===== src/rtl/gmii_udp_rx.sv =====
// gmii_udp_rx: Ethernet II / IPv4 / UDP receive parser on the GMII RX bus.
// Filters on local MAC/IP/port and streams the UDP payload bytes.
`default_nettype none

module gmii_udp_rx #(
  parameter logic [47:0] LOCAL_MAC  = 48'h06_00_AA_BB_0C_DD,
  parameter logic [31:0] LOCAL_IP   = 32'hC0A8_0002,
  parameter logic [15:0] LOCAL_PORT = 16'd8080
) (
  input  logic        clk_i,
  input  logic        rst_i,
  input  logic [7:0]  GMII_RXD,
  input  logic        GMII_RXDV,
  input  logic        GMII_RXER,
  output logic [7:0]  payload_data,
  output logic        payload_valid,
  output logic        payload_last,
  output logic        frame_ok,
  output logic        frame_err,
  output logic [31:0] src_ip,
  output logic [15:0] src_port,
  output logic [15:0] drop_cnt
);

  typedef enum logic [2:0] {
    S_IDLE, S_PREAMBLE, S_ETH_HDR, S_IP_HDR, S_UDP_HDR, S_PAYLOAD, S_WAIT_END
  } state_t;

  state_t      state;
  logic [15:0] byte_cnt;
  logic [15:0] remain;
  logic [39:0] shift_reg;
  logic [31:0] cap_src_ip;
  logic [15:0] cap_src_port;
  logic        rxdv_q;

  logic [15:0] word16;
  logic [31:0] word32;
  logic [47:0] word48;
  logic        in_hdr;
  logic        hdr_bad;
  logic        drop_event;

  // Multi-byte fields are compared on their last byte using the preceding bytes.
  assign word16 = {shift_reg[7:0], GMII_RXD};
  assign word32 = {shift_reg[23:0], GMII_RXD};
  assign word48 = {shift_reg[39:0], GMII_RXD};
  assign in_hdr = (state == S_ETH_HDR) || (state == S_IP_HDR) || (state == S_UDP_HDR);

  always_comb begin
    hdr_bad = 1'b0;
    case (state)
      S_ETH_HDR: hdr_bad = ((byte_cnt == 16'd5) && (word48 != LOCAL_MAC) && (word48 != {48{1'b1}})) ||
                           ((byte_cnt == 16'd13) && (word16 != 16'h0800));
      S_IP_HDR:  hdr_bad = ((byte_cnt == 16'd0) && (GMII_RXD != 8'h45)) ||
                           ((byte_cnt == 16'd9) && (GMII_RXD != 8'h11)) ||
                           ((byte_cnt == 16'd19) && (word32 != LOCAL_IP));
      S_UDP_HDR: hdr_bad = ((byte_cnt == 16'd3) && (word16 != LOCAL_PORT)) ||
                           ((byte_cnt == 16'd5) && (word16 < 16'd8));
      default:   hdr_bad = 1'b0;
    endcase
  end

  assign drop_event = in_hdr && (!GMII_RXDV || GMII_RXER || hdr_bad);

  always_ff @(posedge clk_i) begin
    if (rst_i) begin
      state         <= S_IDLE;
      byte_cnt      <= '0;
      remain        <= '0;
      shift_reg     <= '0;
      cap_src_ip    <= '0;
      cap_src_port  <= '0;
      rxdv_q        <= 1'b1;
      payload_data  <= '0;
      payload_valid <= 1'b0;
      payload_last  <= 1'b0;
      frame_ok      <= 1'b0;
      frame_err     <= 1'b0;
      src_ip        <= '0;
      src_port      <= '0;
      drop_cnt      <= '0;
    end else begin
      payload_valid <= 1'b0;
      payload_last  <= 1'b0;
      frame_ok      <= 1'b0;
      frame_err     <= 1'b0;
      // rxdv_q starts high after reset so a frame already in flight is never picked up.
      rxdv_q        <= GMII_RXDV;
      if (GMII_RXDV) shift_reg <= {shift_reg[31:0], GMII_RXD};
      if (drop_event && (drop_cnt != 16'hFFFF)) drop_cnt <= drop_cnt + 16'd1;

      case (state)
        S_IDLE: begin
          if (GMII_RXDV)
            state <= (!rxdv_q && (GMII_RXD == 8'h55)) ? S_PREAMBLE : S_WAIT_END;
        end
        S_PREAMBLE: begin
          if (!GMII_RXDV)                state <= S_IDLE;
          else if (GMII_RXER)            state <= S_WAIT_END;
          else if (GMII_RXD == 8'hD5) begin
            state    <= S_ETH_HDR;
            byte_cnt <= '0;
          end else if (GMII_RXD != 8'h55) state <= S_WAIT_END;
        end
        S_ETH_HDR, S_IP_HDR, S_UDP_HDR: begin
          if (!GMII_RXDV) begin
            state <= S_IDLE;
          end else if (GMII_RXER || hdr_bad) begin
            state <= S_WAIT_END;
          end else begin
            byte_cnt <= byte_cnt + 16'd1;
            if ((state == S_ETH_HDR) && (byte_cnt == 16'd13)) begin
              state    <= S_IP_HDR;
              byte_cnt <= '0;
            end
            if (state == S_IP_HDR) begin
              if (byte_cnt == 16'd15) cap_src_ip <= word32;
              if (byte_cnt == 16'd19) begin
                state    <= S_UDP_HDR;
                byte_cnt <= '0;
              end
            end
            if (state == S_UDP_HDR) begin
              if (byte_cnt == 16'd1) cap_src_port <= word16;
              if (byte_cnt == 16'd5) remain <= word16 - 16'd8;
              if (byte_cnt == 16'd7) begin
                src_ip   <= cap_src_ip;
                src_port <= cap_src_port;
                byte_cnt <= '0;
                if (remain == 16'd0) begin
                  frame_ok <= 1'b1;
                  state    <= S_WAIT_END;
                end else begin
                  state <= S_PAYLOAD;
                end
              end
            end
          end
        end
        S_PAYLOAD: begin
          if (!GMII_RXDV) begin
            frame_err <= 1'b1;
            state     <= S_IDLE;
          end else if (GMII_RXER) begin
            frame_err <= 1'b1;
            state     <= S_WAIT_END;
          end else begin
            payload_valid <= 1'b1;
            payload_data  <= GMII_RXD;
            remain        <= remain - 16'd1;
            if (remain == 16'd1) begin
              payload_last <= 1'b1;
              frame_ok     <= 1'b1;
              state        <= S_WAIT_END;
            end
          end
        end
        S_WAIT_END: begin
          if (!GMII_RXDV) state <= S_IDLE;
        end
        default: state <= S_IDLE;
      endcase
    end
  end

endmodule

`default_nettype wire

===== config.mk =====
export PLATFORM = asap7
export DESIGN_NAME = gmii_udp_rx
export DESIGN_NICKNAME = d
export VERILOG_FILES = /design/src/rtl/gmii_udp_rx.sv
export SDC_FILE = /design/constraint.sdc
export NUM_CORES = 1
export LEC_CHECK = 0
export ABC_AREA = 1
export BUFFER_PORTS_ARGS = -buffer_cell BUFx4_ASAP7_75t_R
export CAP_MARGIN = 20
export CELL_PAD_IN_SITES_DETAIL_PLACEMENT = 0
export CELL_PAD_IN_SITES_GLOBAL_PLACEMENT = 2
export CORE_ASPECT_RATIO = 0.75
export CORE_UTILIZATION = 40
export CORNER = WC
export DETAILED_ROUTE_END_ITERATION = 8
export GPL_TIMING_DRIVEN = 1
export PLACE_DENSITY = 0.88
export SLEW_MARGIN = 20
export SYNTH_ARGS = -nofsm -noshare
export SYNTH_HDL_FRONTEND = slang
export SYNTH_SLANG_ARGS = --single-unit

===== constraint.sdc =====
# times in ps, capacitances in fF
create_clock -name clk_i -period 700 [get_ports clk_i]
set_input_delay 70 -clock clk_i [delete_from_list [all_inputs] [get_ports clk_i]]
set_output_delay 70 -clock clk_i [all_outputs]
set_load 2 [all_outputs]

# Word level (Yosys, flattened, before mapping)
# Cells that the tools add are included.
# op_classes
order_cmp	1
n_eq_ne	39
reduce_logical	38
mux	50
bitwise	4
add_sub_neg	4
# op_table
operator	n
2-to-1 mux 16 bit	16
case mux 16 bit (2 select lines)	2
2-to-1 mux 3 bit	17
equality test 16 x 4 -> 1 bit (second input constant)	3
inequality test 48 x 43 -> 1 bit (second input constant)	1
inequality test 48 bit (second input constant)	1
adder 16 x 1 -> 16 bit (second input constant)	2
equality test 16 x 1 -> 1 bit (second input constant)	2
equality test 16 x 3 -> 1 bit (second input constant)	2
zero test 16 bit	2
inequality test 32 bit (second input constant)	1
inequality test 2 bit (second input constant)	11
equality test 16 x 2 -> 1 bit (second input constant)	1
equality test 16 x 5 -> 1 bit (second input constant)	1
less-than comparator 16 x 4 -> 1 bit (second input constant)	1
inequality test 16 x 12 -> 1 bit (second input constant)	1
inequality test 16 x 13 -> 1 bit (second input constant)	1
inequality test 16 bit (second input constant)	1
inequality test 8 x 7 -> 1 bit (second input constant)	2
subtractor 16 x 1 -> 16 bit (second input constant)	1
subtractor 16 x 4 -> 16 bit (second input constant)	1
case mux 3 bit (5 select lines)	1
AND reduction 5 bit	3
logical AND 1 bit	12
23 further kinds	50
# totals
regBits	200
input_bits	12

# Depth between registers and ports, before layout
# Gate-level depths: netlist of the first run.
# logic_depth
depth_word	10
ltp_mapped	16
ltp_nobuf	13

# Least setup slack after synthesis of the first run
# Ideal clock, no wire load.
# synth_timing
path_kind	register to register
startpoint	register drop_cnt[0]
endpoint	register drop_cnt[10]
synth_period_minus_slack_ps	549.6
setup_slack_ps	150.4
path_buffers	1
arrival_ps	519.7
stages_incl_launch_ff	13
setup_ps	29.9
cell_sequence	DFFHQNx1 > NOR2x2 > NAND3x2 > NOR2x2 > NAND2x2 > NOR2x2 > AND3x2 > NAND2x1 > OAI21x1 > AOI21x1 > BUFx6f > NAND2x1 > AOI21x1
# synth_between
elab_chain_cells	2
# synth_lines
element	line	text
from (decl)	22	output logic [15:0] drop_cnt
from (signal assigned)	91	if (drop_event && (drop_cnt != 16'hFFFF)) drop_cnt <= drop_cnt + 16'd1;
parallel branches: the longest is 2 deep, another holds adder 16 x 1 -> 16 bit	--	
# Several ways; the timed one is not identified.
# A chain may end at the register's enable or synchronous reset.

# Worst setup path in the final report of the first run
# layout_timing
startpoint	register shift_reg[4]
endpoint	register cap_src_ip[18]
# layout_between
elab_chain_cells	8
# layout_lines
element	line	text
from (decl)	32	logic [39:0] shift_reg;
from (signal assigned)	90	if (GMII_RXDV) shift_reg <= {shift_reg[31:0], GMII_RXD};
parallel branches: the longest is 4 deep, another holds less-than comparator 16 x 4 -> 1 bit	--	
case mux 1 bit (3 select lines) (*)	52	case (state)
logical OR 1 bit (*)	109	end else if (GMII_RXER || hdr_bad) begin
inverter 1 bit (no source line) (*)	--	
AND reduction 5 bit (no source line) (*)	--	
to (signal assigned)	118	if (byte_cnt == 16'd15) cap_src_ip <= word32;
to (decl)	33	logic [31:0] cap_src_ip;
# Mark *: on every way between the ends.

==> results of run 1 <==
final cells by class:
cell class              instances  area (um^2)  share of cell area (%)
flip-flops and latches        200         58.3                    29.5
inverters                     229         10.2                    5.16
clock inverters                 8         1.91                   0.965
multi-input cells             960          103                    52.2
repair buffers                129         13.0                    6.58
well taps                     134         3.91                    1.97
clock buffers                  24         7.17                    3.62
report_power, final:
part	switching [mW]	total, mW	leakage (nW)	internal [mW]
Combinational	0.153	0.231	1920	0.0756
Sequential	0.0127	0.297	515	0.284
Clock	0.117	0.298	174	0.180
Total	0.283	0.826	2610	0.540
metrics by stage:
step / hold slack [ps] / setup WS [ps]
2_1_floorplan: 84.7 / 150
3_3_place_gp: 89.1 / 57.3
3_5_place_dp: 89.6 / 52.1
4_1_cts: 5.95 / 45.8
5_1_grt: 6.79 / 17.3
6_report: 8.15 / 44.0
synthesized netlist by cell type, types with 2 or more instances:
library cell,n
BUFx6f,7
AO21x1,65
XNOR2x2,3
OA21x2,85
OAI21x1,144
AND4x1,12
NOR3x1,8
AOI211x1,2
BUFx4f,5
INVx1,223
NOR2x1,151
OR2x2,2
AND3x1,36
BUFx3,21
NAND2x2,4
NAND2x1,132
OR3x1,7
NAND3x1,83
AND2x2,61
AOI21x1,128
BUFx2,57
DFFHQNx1,200
AND5x1,2
NOR2x2,6
NAND3x2,3
XOR2x2,20
INVx2,5
placed cells by master (no fill, tap or decap), types with 3 or more instances in the layout:
| cell | instances |
|---|---|
| AOI21x1 | 128 |
| NAND3x2 | 3 |
| NAND3x1 | 83 |
| XNOR2x2 | 3 |
| INVx1 | 220 |
| BUFx2 | 23 |
| AND3x1 | 36 |
| AND2x2 | 61 |
| NOR2x1 | 151 |
| XOR2x2 | 20 |
| CKINVDCx8 | 3 |
| BUFx16f | 16 |
| NAND2x1 | 132 |
| NOR2x2 | 6 |
| INVx2 | 6 |
| NAND2x2 | 4 |
| BUFx10 | 4 |
| OA21x2 | 85 |
| BUFx4 | 86 |
| OR3x1 | 7 |
| NOR3x1 | 8 |
| OAI21x1 | 144 |
| AND4x1 | 12 |
| BUFx6f | 6 |
| DFFHQNx1 | 200 |
| BUFx3 | 7 |
| BUFx5 | 7 |
| AO21x1 | 65 |
| BUFx24 | 3 |
worst paths after layout:
check	end	cells after the start	from
max	cap_src_ip[18]$_SDFFE_PP0P_	12	shift_reg[4]$_SDFFE_PP0P_
min reg2reg	shift_reg[36]$_SDFFE_PP0P_	1	shift_reg[28]$_SDFFE_PP0P_
min	byte_cnt[14]$_SDFFE_PP0P_	2	rst_i
max reg2reg	cap_src_ip[18]$_SDFFE_PP0P_	12	shift_reg[4]$_SDFFE_PP0P_
cell families (layout without fill, tap and decap cells):
group | Yosys count | in the layout | synth area share, %
compound gates | 427 | 427 | 26.1
xor+xnor | 23 | 23 | 2.05
buf+inv | 321 | 390 | 9.98
flops | 200 | 200 | 32.5
simple gates | 510 | 510 | 29.4
worst register-to-register path: stages (launching register included):
cell	delay, ps
DFFHQNx1	103
NAND2x1	46
NOR2x1	39
INVx1	43
NOR3x1	36
NAND3x1	36
AOI21x1	21
AOI21x1	35
NOR2x2	40
NAND3x1	84
BUFx5	94
AND2x2	49
NOR2x1	17
metal layers:
metal  share of wire (%)  vias up
M3                    46      450
M1                     -     4844
M2                    46     6674
M5                   2.1        0
M7                     0        -
M6                     0        0
M4                   6.0       97
==> metrics.md, run 1 <==
| Metric | Value |
|---|---|
| Area Overhead vs Synth | 10.2% |
| Peak supply drop | roughly 0.0018 V |
| Final hold vios | 0 |
| Crit-path max cell delay | 103 ps |
| CP arrival | between 700 and 800 ps |
| CTS clk-pin slew, worst paths | 23 ps |
| Number of global-route vias before repair | 10900 |
| I/O pin cnt | 88 |
| PortBufs | 87 |
| Total Wirelength | ~3700 um |
| Slowest-stage cell, CP | DFFHQNx1 |
| Worst min-delay path category | in -> reg |
| M2 Wirelength | 1690 um |
| Pre-Repair DR Iteration Count | 4 |
| Setup crit end kind | register |
| DP Wirelength | 2700 um |
| GRT Resource Usage Total | 8.50% |
| Fraction of registers with async set/reset | 0% |
| Inserted Clock Buffers | 17 |
| Placed Cells | 1650 |
| Vias | roughly 12000 |
| Initial Util | between 40% and 50% |
| Max reg flops | 40 |
| Antenna Nets Post-Route | 0 |
| DR WL M4 | 224 um |
| DRC | 0 |
| # fillers | 2229 |
| Fraction of layout cells with a size suffix above 1 | between 20% and 30% |
| Post-CTS Hold Fix Bufs | 0 |
| Endpoints failing setup | 0 |
| M3 routed WL | 1710 um |
| Register area share after synthesis | 32.5% |
| Lkg Pwr | 2610 nW |
| Placed cell area | 189 um^2 |
| Setup total negative slack | 0 ps |
| Status | completed |
| GR Overflow Total | 0 |
| CTS sink count | 200 |
| H-tree levels | 4 |
| Global-route track usage on M4 | 1.86% |
| Critical Path RT | 803 ps |
| DRT iter0 DRCs | 186 |
| Crit path max fanout | 27 |
| Worst skew pair latency | 124 ps |
| Design Area, Final | ~200 um^2 |
| Top FF cell, synth | DFFHQNx1 |
| Worst reg2reg setup slack | roughly 44 ps |
| Slew @ Worst Pin | 246 ps |
| RSZ-0062 raised after global routing | no |
| Clk buf depth | 2 |
| Horiz. Die Dim | 26.5 um |
| Synth area leader | DFFHQNx1 |
| Crit Path Category | reg -> reg |
| Core area | 442 um^2 |
| GPL Wtd Cong | 0.585 |
| M2 usage | 22.1% |
| Fmax achieved | 1520 MHz |
| Non-filler cells, final | 1684 |
| FP Rows | between 60 and 70 |
| CTS Root Cell | BUFx8 |
| Fin. max-slew vios | 0 |
| M3 usage | 15.7% |
| Pin count of the biggest net entering global routing | 49 |
| WP buf/inv | 2 |
| Synth unique cells | 36 |
| Routed vias/inst | roughly 7.2 |
| MaxCap Viol Count | 0 |
| Postcts setup bufs | 0 |
| First-pass GRT wire length | 5820 um |
| CP top delay family | simple AND/OR/NAND/NOR gates |
| Min cycle time layout | 656 ps |
| Synthesized area per cell | 0.121 um^2 |
| Diodes inserted | 0 |
| Top cells by area, synth | DFFHQNx1 (32%), OAI21x1 (9.3%), AOI21x1 (8.3%) |
| Synth top area share | roughly a third |
| Synth warn | 1 |
| Total Power | 0.826 mW |
| Gr busiest metal | M2 |
| Power per cell area | 4170 nW/um^2 |
| Nets | 1549 |
| Wire length per cell | 2.20 um |
| Cell Chain, Critical Path | NAND2x1, NOR2x1, INVx1, NOR3x1, NAND3x1, AOI21x1, AOI21x1, NOR2x2, NAND3x1, BUFx5, AND2x2, NOR2x1 |
| Cell Area, Synth | 180 um^2 |
| Worst Skew | 18.7 ps |
| Die height | 20.4 um |
| TritonCTS clock tree | done |
| Final worst path period share | 93.7% |
| Syn Nets | 1493 |
| Die Footprint | 539 um^2 |
| CTS resizes | 0 |
| Util after Layout | 44.8% |
| Worst slew margin | a little under a quarter |
| Count of state elements after synthesis | 200 |
| Critical path startpoint category | register |
| Post-Syn Instances | 1481 |
No activity file was read; power rests on OpenSTA's default activity.
==> inputs of run 2 (changes only) <==
REMOVE_ABC_BUFFERS = 1   (was not set)
==> run 2 against run 1 <==
Against the previous run: flip-flop and latch count did not move; register-to-register slack gained 16 ps; via count down 0.92%; setup slack improved by 16 ps; clock skew decreased by 4.2 ps; critical path type unchanged; largest power group is now sequential cells; maximum frequency rose by 2.6%; power decreased by 3.4%; sequential power about the same.
==> metrics.md, run 2 (same netlist as run 1, synthesis figures left out) <==
| Metric | Value |
|---|---|
| Status | completed |
| Fin. max-slew vios | 0 (unchanged) |
| Lkg Pwr | 2560 nW (-1.9%) |
| Die height | 20.4 um (unchanged) |
| Wire length per cell | 2.16 um (-2.0%) |
| M2 Wirelength | 1720 um (+1.7%) |
| DR WL M4 | 252 um (+13%) |
| Slew @ Worst Pin | 244 ps (-1.81 ps) |
| Antenna Nets Post-Route | 0 (unchanged) |
| Horiz. Die Dim | 26.5 um (unchanged) |
| PortBufs | 87 (unchanged) |
| Power share of the clock group | 34.2% (-1.8 points) |
| Sequential share of power | 37.2% (+1.2 points) |
| Postcts setup bufs | 0 (unchanged) |
| M3 routed WL | 1580 um (-7.6%) |
| Worst slew margin | 23.6% (+0.56 points) |
| TritonCTS clock tree | done |
| Slowest-stage cell, CP | DFFHQNx1 |
| CP arrival | 748 ps (-10 ps) |
| Pre-Repair DR Iteration Count | 4 (unchanged) |
| Worst reg2reg setup slack | 60 ps (+16 ps) |
| Area Overhead vs Synth | 9.36% |
| Worst skew pair latency | 122 ps (-2 ps) |
| Setup crit end kind | register |
| Worst min-delay path category | in -> reg |
| CTS clk-pin slew, worst paths | 24 ps (about the same) |
| Post-CTS Hold Fix Bufs | 0 (unchanged) |
| Gate power share | 28.5% (+0.5 points) |
| FP Rows | 67 (unchanged) |
| Final worst path period share | 91.4% (-2.3 points) |
| P_sw | 0.290 mW (+2.5%) |
| Total Wirelength | 3610 um (-2.6%) |
| Diodes inserted | 0 (unchanged) |
| GPL Wtd Cong | 0.565 (-3.4%) |
| Inserted Clock Buffers | 17 (unchanged) |
| Commonest non-fill, non-tap cell in the layout | INVx1 |
| H-tree levels | 4 (unchanged) |
| Non-filler cells, final | 1673 (-0.65%) |
| Fraction of layout cells with a size suffix above 1 | 22.5% (-0.55 points) |
| Die Footprint | 539 um^2 (unchanged) |
| DRC | 0 (unchanged) |
| I/O pin cnt | 88 (unchanged) |
| Power per cell area | 4060 nW/um^2 (-2.6%) |
| CTS Root Cell | BUFx8 |
| Switching share of total power | 36.4% (+2.1 points) |
| DP Wirelength | 2550 um (-5.3%) |
| Vias | 12000 (-0.92%) |
| Core area | 442 um^2 (unchanged) |
| MaxCap Viol Count | 0 (unchanged) |
| DRT iter0 DRCs | 180 (-3.2%) |
| First-pass GRT wire length | 5710 um (-1.9%) |
| Final hold vios | 0 (unchanged) |
| Crit Path Category | reg -> reg |
| Peak supply drop | 0.00168 V (-4.0%) |
| CTS sink count | 200 (unchanged) |
| Min cycle time layout | 640 ps (-16.4 ps) |
| Placed Cells | 1641 (-0.55%) |
| GR Overflow Total | 0 (unchanged) |
| Cell Chain, Critical Path | INVx1, AND3x1, AND3x1, NAND2x2, INVx1, AOI21x1, OAI21x1, NOR2x2, NAND3x1, BUFx5, AND2x2, NOR2x1 |
| Nets | 1538 (-0.71%) |
| Most frequent cells in the layout | INVx1 (220), DFFHQNx1 (200), NOR2x1 (151) |
| Crit path max fanout | 46 (+70%) |
| Worst Skew | 14.5 ps (-4.17 ps) |
| Critical Path RT | 809 ps (+6 ps) |
| Fmax achieved | 1560 MHz (+2.6%) |
| Initial Util | 40.7% (unchanged) |
| Crit-path max cell delay | 109 ps (+6 ps) |
| Util after Layout | 44.5% (-0.33 points) |
| Max reg flops | 40 (unchanged) |
| Pin count of the biggest net entering global routing | 50 (+2.0%) |
| Critical path startpoint category | register |
| Number of global-route vias before repair | 11000 (+0.37%) |
| Routed vias/inst | 7.15 (-0.27%) |
| GRT Resource Usage Total | 8.26% (-0.24 points) |
| CTS resizes | 0 (unchanged) |
| Internal power | 0.505 mW (-6.5%) |
| Clk buf depth | 2 (unchanged) |
| RSZ-0062 raised after global routing | no |
| Endpoints failing setup | 0 (unchanged) |
## run 2: cell types whose count changed in the layout (fill, tap and decap cells not counted), moves of 2 or more
cell / delta
BUFx5: -4
BUFx2: -7
INVx6: +2
BUFx10: -3
CKINVDCx9p33: +2
BUFx24: -3
## run 2: path summary, 6_finish.rpt
path,start,endpoint,cells after the start
setup / recovery,state[1]$_SDFFE_PP0P_,cap_src_ip[29]$_SDFFE_PP0P_,12
hold / removal,rst_i,src_port[10]$_SDFFE_PP0P_,2
setup reg to reg,state[1]$_SDFFE_PP0P_,cap_src_ip[29]$_SDFFE_PP0P_,12
hold reg to reg,shift_reg[25]$_SDFFE_PP0P_,shift_reg[33]$_SDFFE_PP0P_,1
## run 2: final cells by class
class,instances,area [um^2]
Fill cell,2226,245
Multi-Input combinational cell,960,103
Sequential cell,200,58.3
Timing Repair Buffer,118,11.8
Inverter,229,10.2
Clock buffer,19,5.58
Tap cell,134,3.91
Clock inverter,13,3.25
## run 2: critical path, delay by kind of cell, from the launching register on
| family | cells | cell delay [ps] |
|---|---|---|
| buffers and inverters | 3 | 154 |
| AO/OA/AOI/OAI | 2 | 44 |
| flip-flops | 1 | 109 |
| AND/OR/NAND/NOR | 7 | 287 |
## run 2: per-layer routing
metal,track usage (%),share of wire [%],vias up
M7,0,0,-
M3,15.0,44,465
M5,1.38,1.4,2
M2,21.8,48,6607
M1,-,-,4822
M6,0,0.11,0
M4,2.15,7.0,58
## run 2: power groups by stage
stage          Combinational, mW  Sequential (mW)  Clock, mW
2_1_floorplan              0.185            0.305          0
3_3_place_gp               0.228            0.306          0
3_5_place_dp               0.228            0.306          0
4_1_cts                    0.228            0.297      0.276
5_1_grt                    0.239            0.298      0.285
6_report                   0.228            0.297      0.273
## run 2: through the flow
| step | instance area (um^2) | setup slack (ps) | power [mW] | TNS, ps | hold WS [ps] |
|---|---|---|---|---|---|
| final | 197 | 60.4 | 0.798 | 0 | 11.6 |
| after global placement | 188 | 80.2 | 0.534 | 0 | 89.6 |
| after CTS | 197 | 73.5 | 0.802 | 0 | 11.0 |
| after floorplan | 172 | -622 | 0.490 | -41214 | 61.3 |
| after global routing | 197 | 33.2 | 0.822 | 0 | 9.73 |
| after detailed placement | 188 | 84.2 | 0.534 | 0 | 90.0 |
==> inputs of run 3 (changes only) <==
CORE_UTILIZATION = 36   (was 40)
PLACE_DENSITY = 0.84   (was 0.88)
clock period = 525 ps   (was 700 ps; I/O delays follow)
==> run 3 against run 2 <==
Against the previous run: the flow now finishes with violations (negative setup slack); core utilization down 0.38 points; die area up 10%; power up 44%; sequential share of layout area down 2.9 points; global-route usage down 0.28 points; worst hold slack worse by 6.8 ps; via count up 7.0%; largest cell class unchanged; sequential power up 33%.
==> metrics.md, run 3 (same netlist as run 1, synthesis figures left out) <==
| Metric | Value |
|---|---|
| Critical path startpoint category | register |
| H-tree levels | 4 (unchanged) |
| RR Startpoint | shift_reg[1]$_SDFFE_PP0P_ |
| Most frequent cells in the layout | INVx1 (218), DFFHQNx1 (200), NOR2x1 (146) |
| Cell mode on critical path | NAND2x1 |
| Max reg flops | 40 (unchanged) |
| Slowest-stage cell, CP | DFFHQNx1 |
| Worst min-delay path category | in -> reg |
| Total Wirelength | 3930 um (+8.9%) |
| Placed Cells | 1819 (+11%) |
| M3 routed WL | 1780 um (+13%) |
| Hold wc startpoint | rst_i |
| Sequential share of power | 34.4% (-2.8 points) |
| Cell Chain, Critical Path | NAND2x1, INVx1, AND2x2, NAND2x1, NOR2x1, NAND3x1, NAND2x1, OAI21x1, NOR2x2, BUFx6f, AOI21x1, BUFx6f, NAND2x1, AOI21x1 |
| CP top delay family | simple AND/OR/NAND/NOR gates |
| M2 Wirelength | 1790 um (+4.0%) |
| MaxCap Viol Count | 0 (unchanged) |
| CP arrival | 630 ps (-119 ps) |
| Critical Path RT | 615 ps (-194 ps) |
| Area Overhead vs Synth | 21.3% |
| Crit Path Category | reg -> reg |
| Failing checks | negative setup slack |
| First-pass GRT wire length | 6060 um (+6.1%) |
| Power share of the clock group | 33.6% (-0.6 points) |
| Crit-path max cell delay | 94 ps (-15 ps) |
| Slew @ Worst Pin | 204 ps (-40.8 ps) |
| Worst Skew | 11.4 ps (-3.15 ps) |
| Antenna Nets Post-Route | 0 (unchanged) |
| DP Wirelength | 2820 um (+11%) |
| Util after Layout | 44.1% (-0.38 points) |
| GR Overflow Total | 0 (unchanged) |
| Inserted Clock Buffers | 17 (unchanged) |
| R2R Path End | drop_cnt[14]$_SDFFE_PP0P_ |
| RSZ-0062 raised after global routing | yes |
| Final worst path period share | 103% (+11 points) |
| Worst setup endpoint | drop_cnt[14]$_SDFFE_PP0P_ |
| Worst skew pair latency | 120 ps (-2 ps) |
| DRT iter0 DRCs | 145 (-19%) |
| Initial Util | 36.4% (-4.3 points) |
| Switching share of total power | 34.1% (-2.3 points) |
| CTS sink count | 200 (unchanged) |
| Endpoints failing setup | 105 (+105) |
| Setup crit end kind | register |
| Peak supply drop | 0.00284 V (+69%) |
| Non-filler cells, final | 1887 (+13%) |
| Worst slew margin | 36.4% (+13 points) |
| Placed cell area | 200 um^2 (+6.7%) |
| CTS Root Cell | BUFx8 |
| Routed vias/inst | 6.78 (-5.1%) |
| Clk buf depth | 2 (unchanged) |
| Fin. max-slew vios | 0 (unchanged) |
| Critical path launch point | shift_reg[1]$_SDFFE_PP0P_ |
| Nets | 1708 (+11%) |
| Worst reg2reg setup slack | -15 ps (-75 ps) |
| Vias | 12800 (+7.0%) |
| Gate power share | 32.0% (+3.5 points) |
| Setup total negative slack | -666 ps (-666 ps) |
| DRC | 0 (unchanged) |
| P_sw | 0.390 mW (+34%) |
| Horiz. Die Dim | 27.8 um (+5.0%) |
| TritonCTS clock tree | done |
| Power per cell area | 5260 nW/um^2 (+29%) |
| GPL Wtd Cong | 0.576 (+1.9%) |
| Internal power | 0.752 mW (+49%) |
| Final hold vios | 0 (unchanged) |
| WHS | 4.76 ps (-6.81 ps) |
| # fillers | 2460 (+11%) |
| Crit. path cell count | 14 (+2) |
| Number of global-route vias before repair | 11700 (+6.1%) |
| I/O pin cnt | 88 (unchanged) |
| PortBufs | 87 (unchanged) |
| Worst r2r path cells | 14 (+2) |
| Pre-Repair DR Iteration Count | 3 (-1) |
| Wire length per cell | 2.08 um (-3.5%) |
| Die Footprint | 593 um^2 (+10%) |
| Min cycle time layout | 540 ps (-99.9 ps) |
| Design Area, Final | 218 um^2 (+11%) |
| Lkg Pwr | 3040 nW (+19%) |
| CTS clk-pin slew, worst paths | 23 ps (about the same) |
| Pin count of the biggest net entering global routing | 60 (+20%) |
| Crit path max fanout | 8 (-83%) |
| PnR worst setup slack | -14.7 ps (-75.1 ps) |
| Core area | 494 um^2 (+12%) |
| Diodes inserted | 0 (unchanged) |
| DR WL M4 | 305 um (+21%) |
| WP buf/inv | 3 (unchanged) |
| Fmax achieved | 1850 MHz (+19%) |
| GRT Resource Usage Total | 7.98% (-0.28 points) |
| Die height | 21.3 um (+4.9%) |
| FP Rows | 71 (+6.0%) |
| Status | complete, but fails checks |
| Fraction of layout cells with a size suffix above 1 | 32.1% (+9.6 points) |
| Commonest non-fill, non-tap cell in the layout | INVx1 |
[run 3: what timing repair did]
action	CTS	global route
pin swaps	9	12
endpoints found under the hold margin	24	0
setup buffers	7	8
gates resized for setup	31	66
endpoints found under the setup margin	111	146
hold buffers	7	0
gates cloned	3	7
[run 3: worst min-delay path, cell delays in order]
cell,delay [ps]
BUFx2,19
BUFx2,25
BUFx6f,29
AOI21x1,14
[run 3: worst min path at each step]
stage,end,slack (ps),cells past startpoint
3_5_place_dp,drop_cnt[15]$_SDFFE_PP0P_,91,1
6_report,src_ip[17]$_SDFFE_PP0P_,5,4
3_3_place_gp,drop_cnt[15]$_SDFFE_PP0P_,90,1
5_1_grt,src_ip[17]$_SDFFE_PP0P_,0.6,4
2_1_floorplan,byte_cnt[0]$_SDFFE_PP0P_,44,1
4_1_cts,src_ip[17]$_SDFFE_PP0P_,1,4
[run 3: per-stage QoR]
stage / total power [mW] / setup WS (ps)
global placement: 0.745 / -12.8
floorplan: 0.653 / -797
finish: 1.15 / -14.7
CTS: 1.14 / -8.64
detailed placement: 0.746 / -20.2
global route: 1.18 / -36.8
[run 3: cell type report]
class                           instances  area [um^2]  area share [%]
Sequential cell                       200         58.3            26.8
Clock buffer                           26         7.13            3.27
Tap cell                              178         5.19            2.38
Inverter                              229         10.3            4.71
Multi-Input combinational cell        960          106            48.5
Timing Repair Buffer                  288         30.1            13.8
Clock inverter                          6         1.28           0.589
[run 3: power groups by stage]
| stage | clock network, mW | logic [mW] | registers, mW |
|---|---|---|---|
| 6_report | 0.385 | 0.367 | 0.394 |
| 5_1_grt | 0.401 | 0.383 | 0.395 |
| 4_1_cts | 0.391 | 0.354 | 0.394 |
| 3_5_place_dp | 0 | 0.340 | 0.406 |
| 3_3_place_gp | 0 | 0.339 | 0.406 |
| 2_1_floorplan | 0 | 0.246 | 0.407 |
[run 3: routing by layer]
layer	GRT usage [%]	up-vias	share of wire, %
M1	-	5157	-
M2	20.7	7073	46
M3	14.6	504	45
M4	2.35	59	7.8
M5	1.32	0	1.3
M6	0	0	0
M7	0	-	0
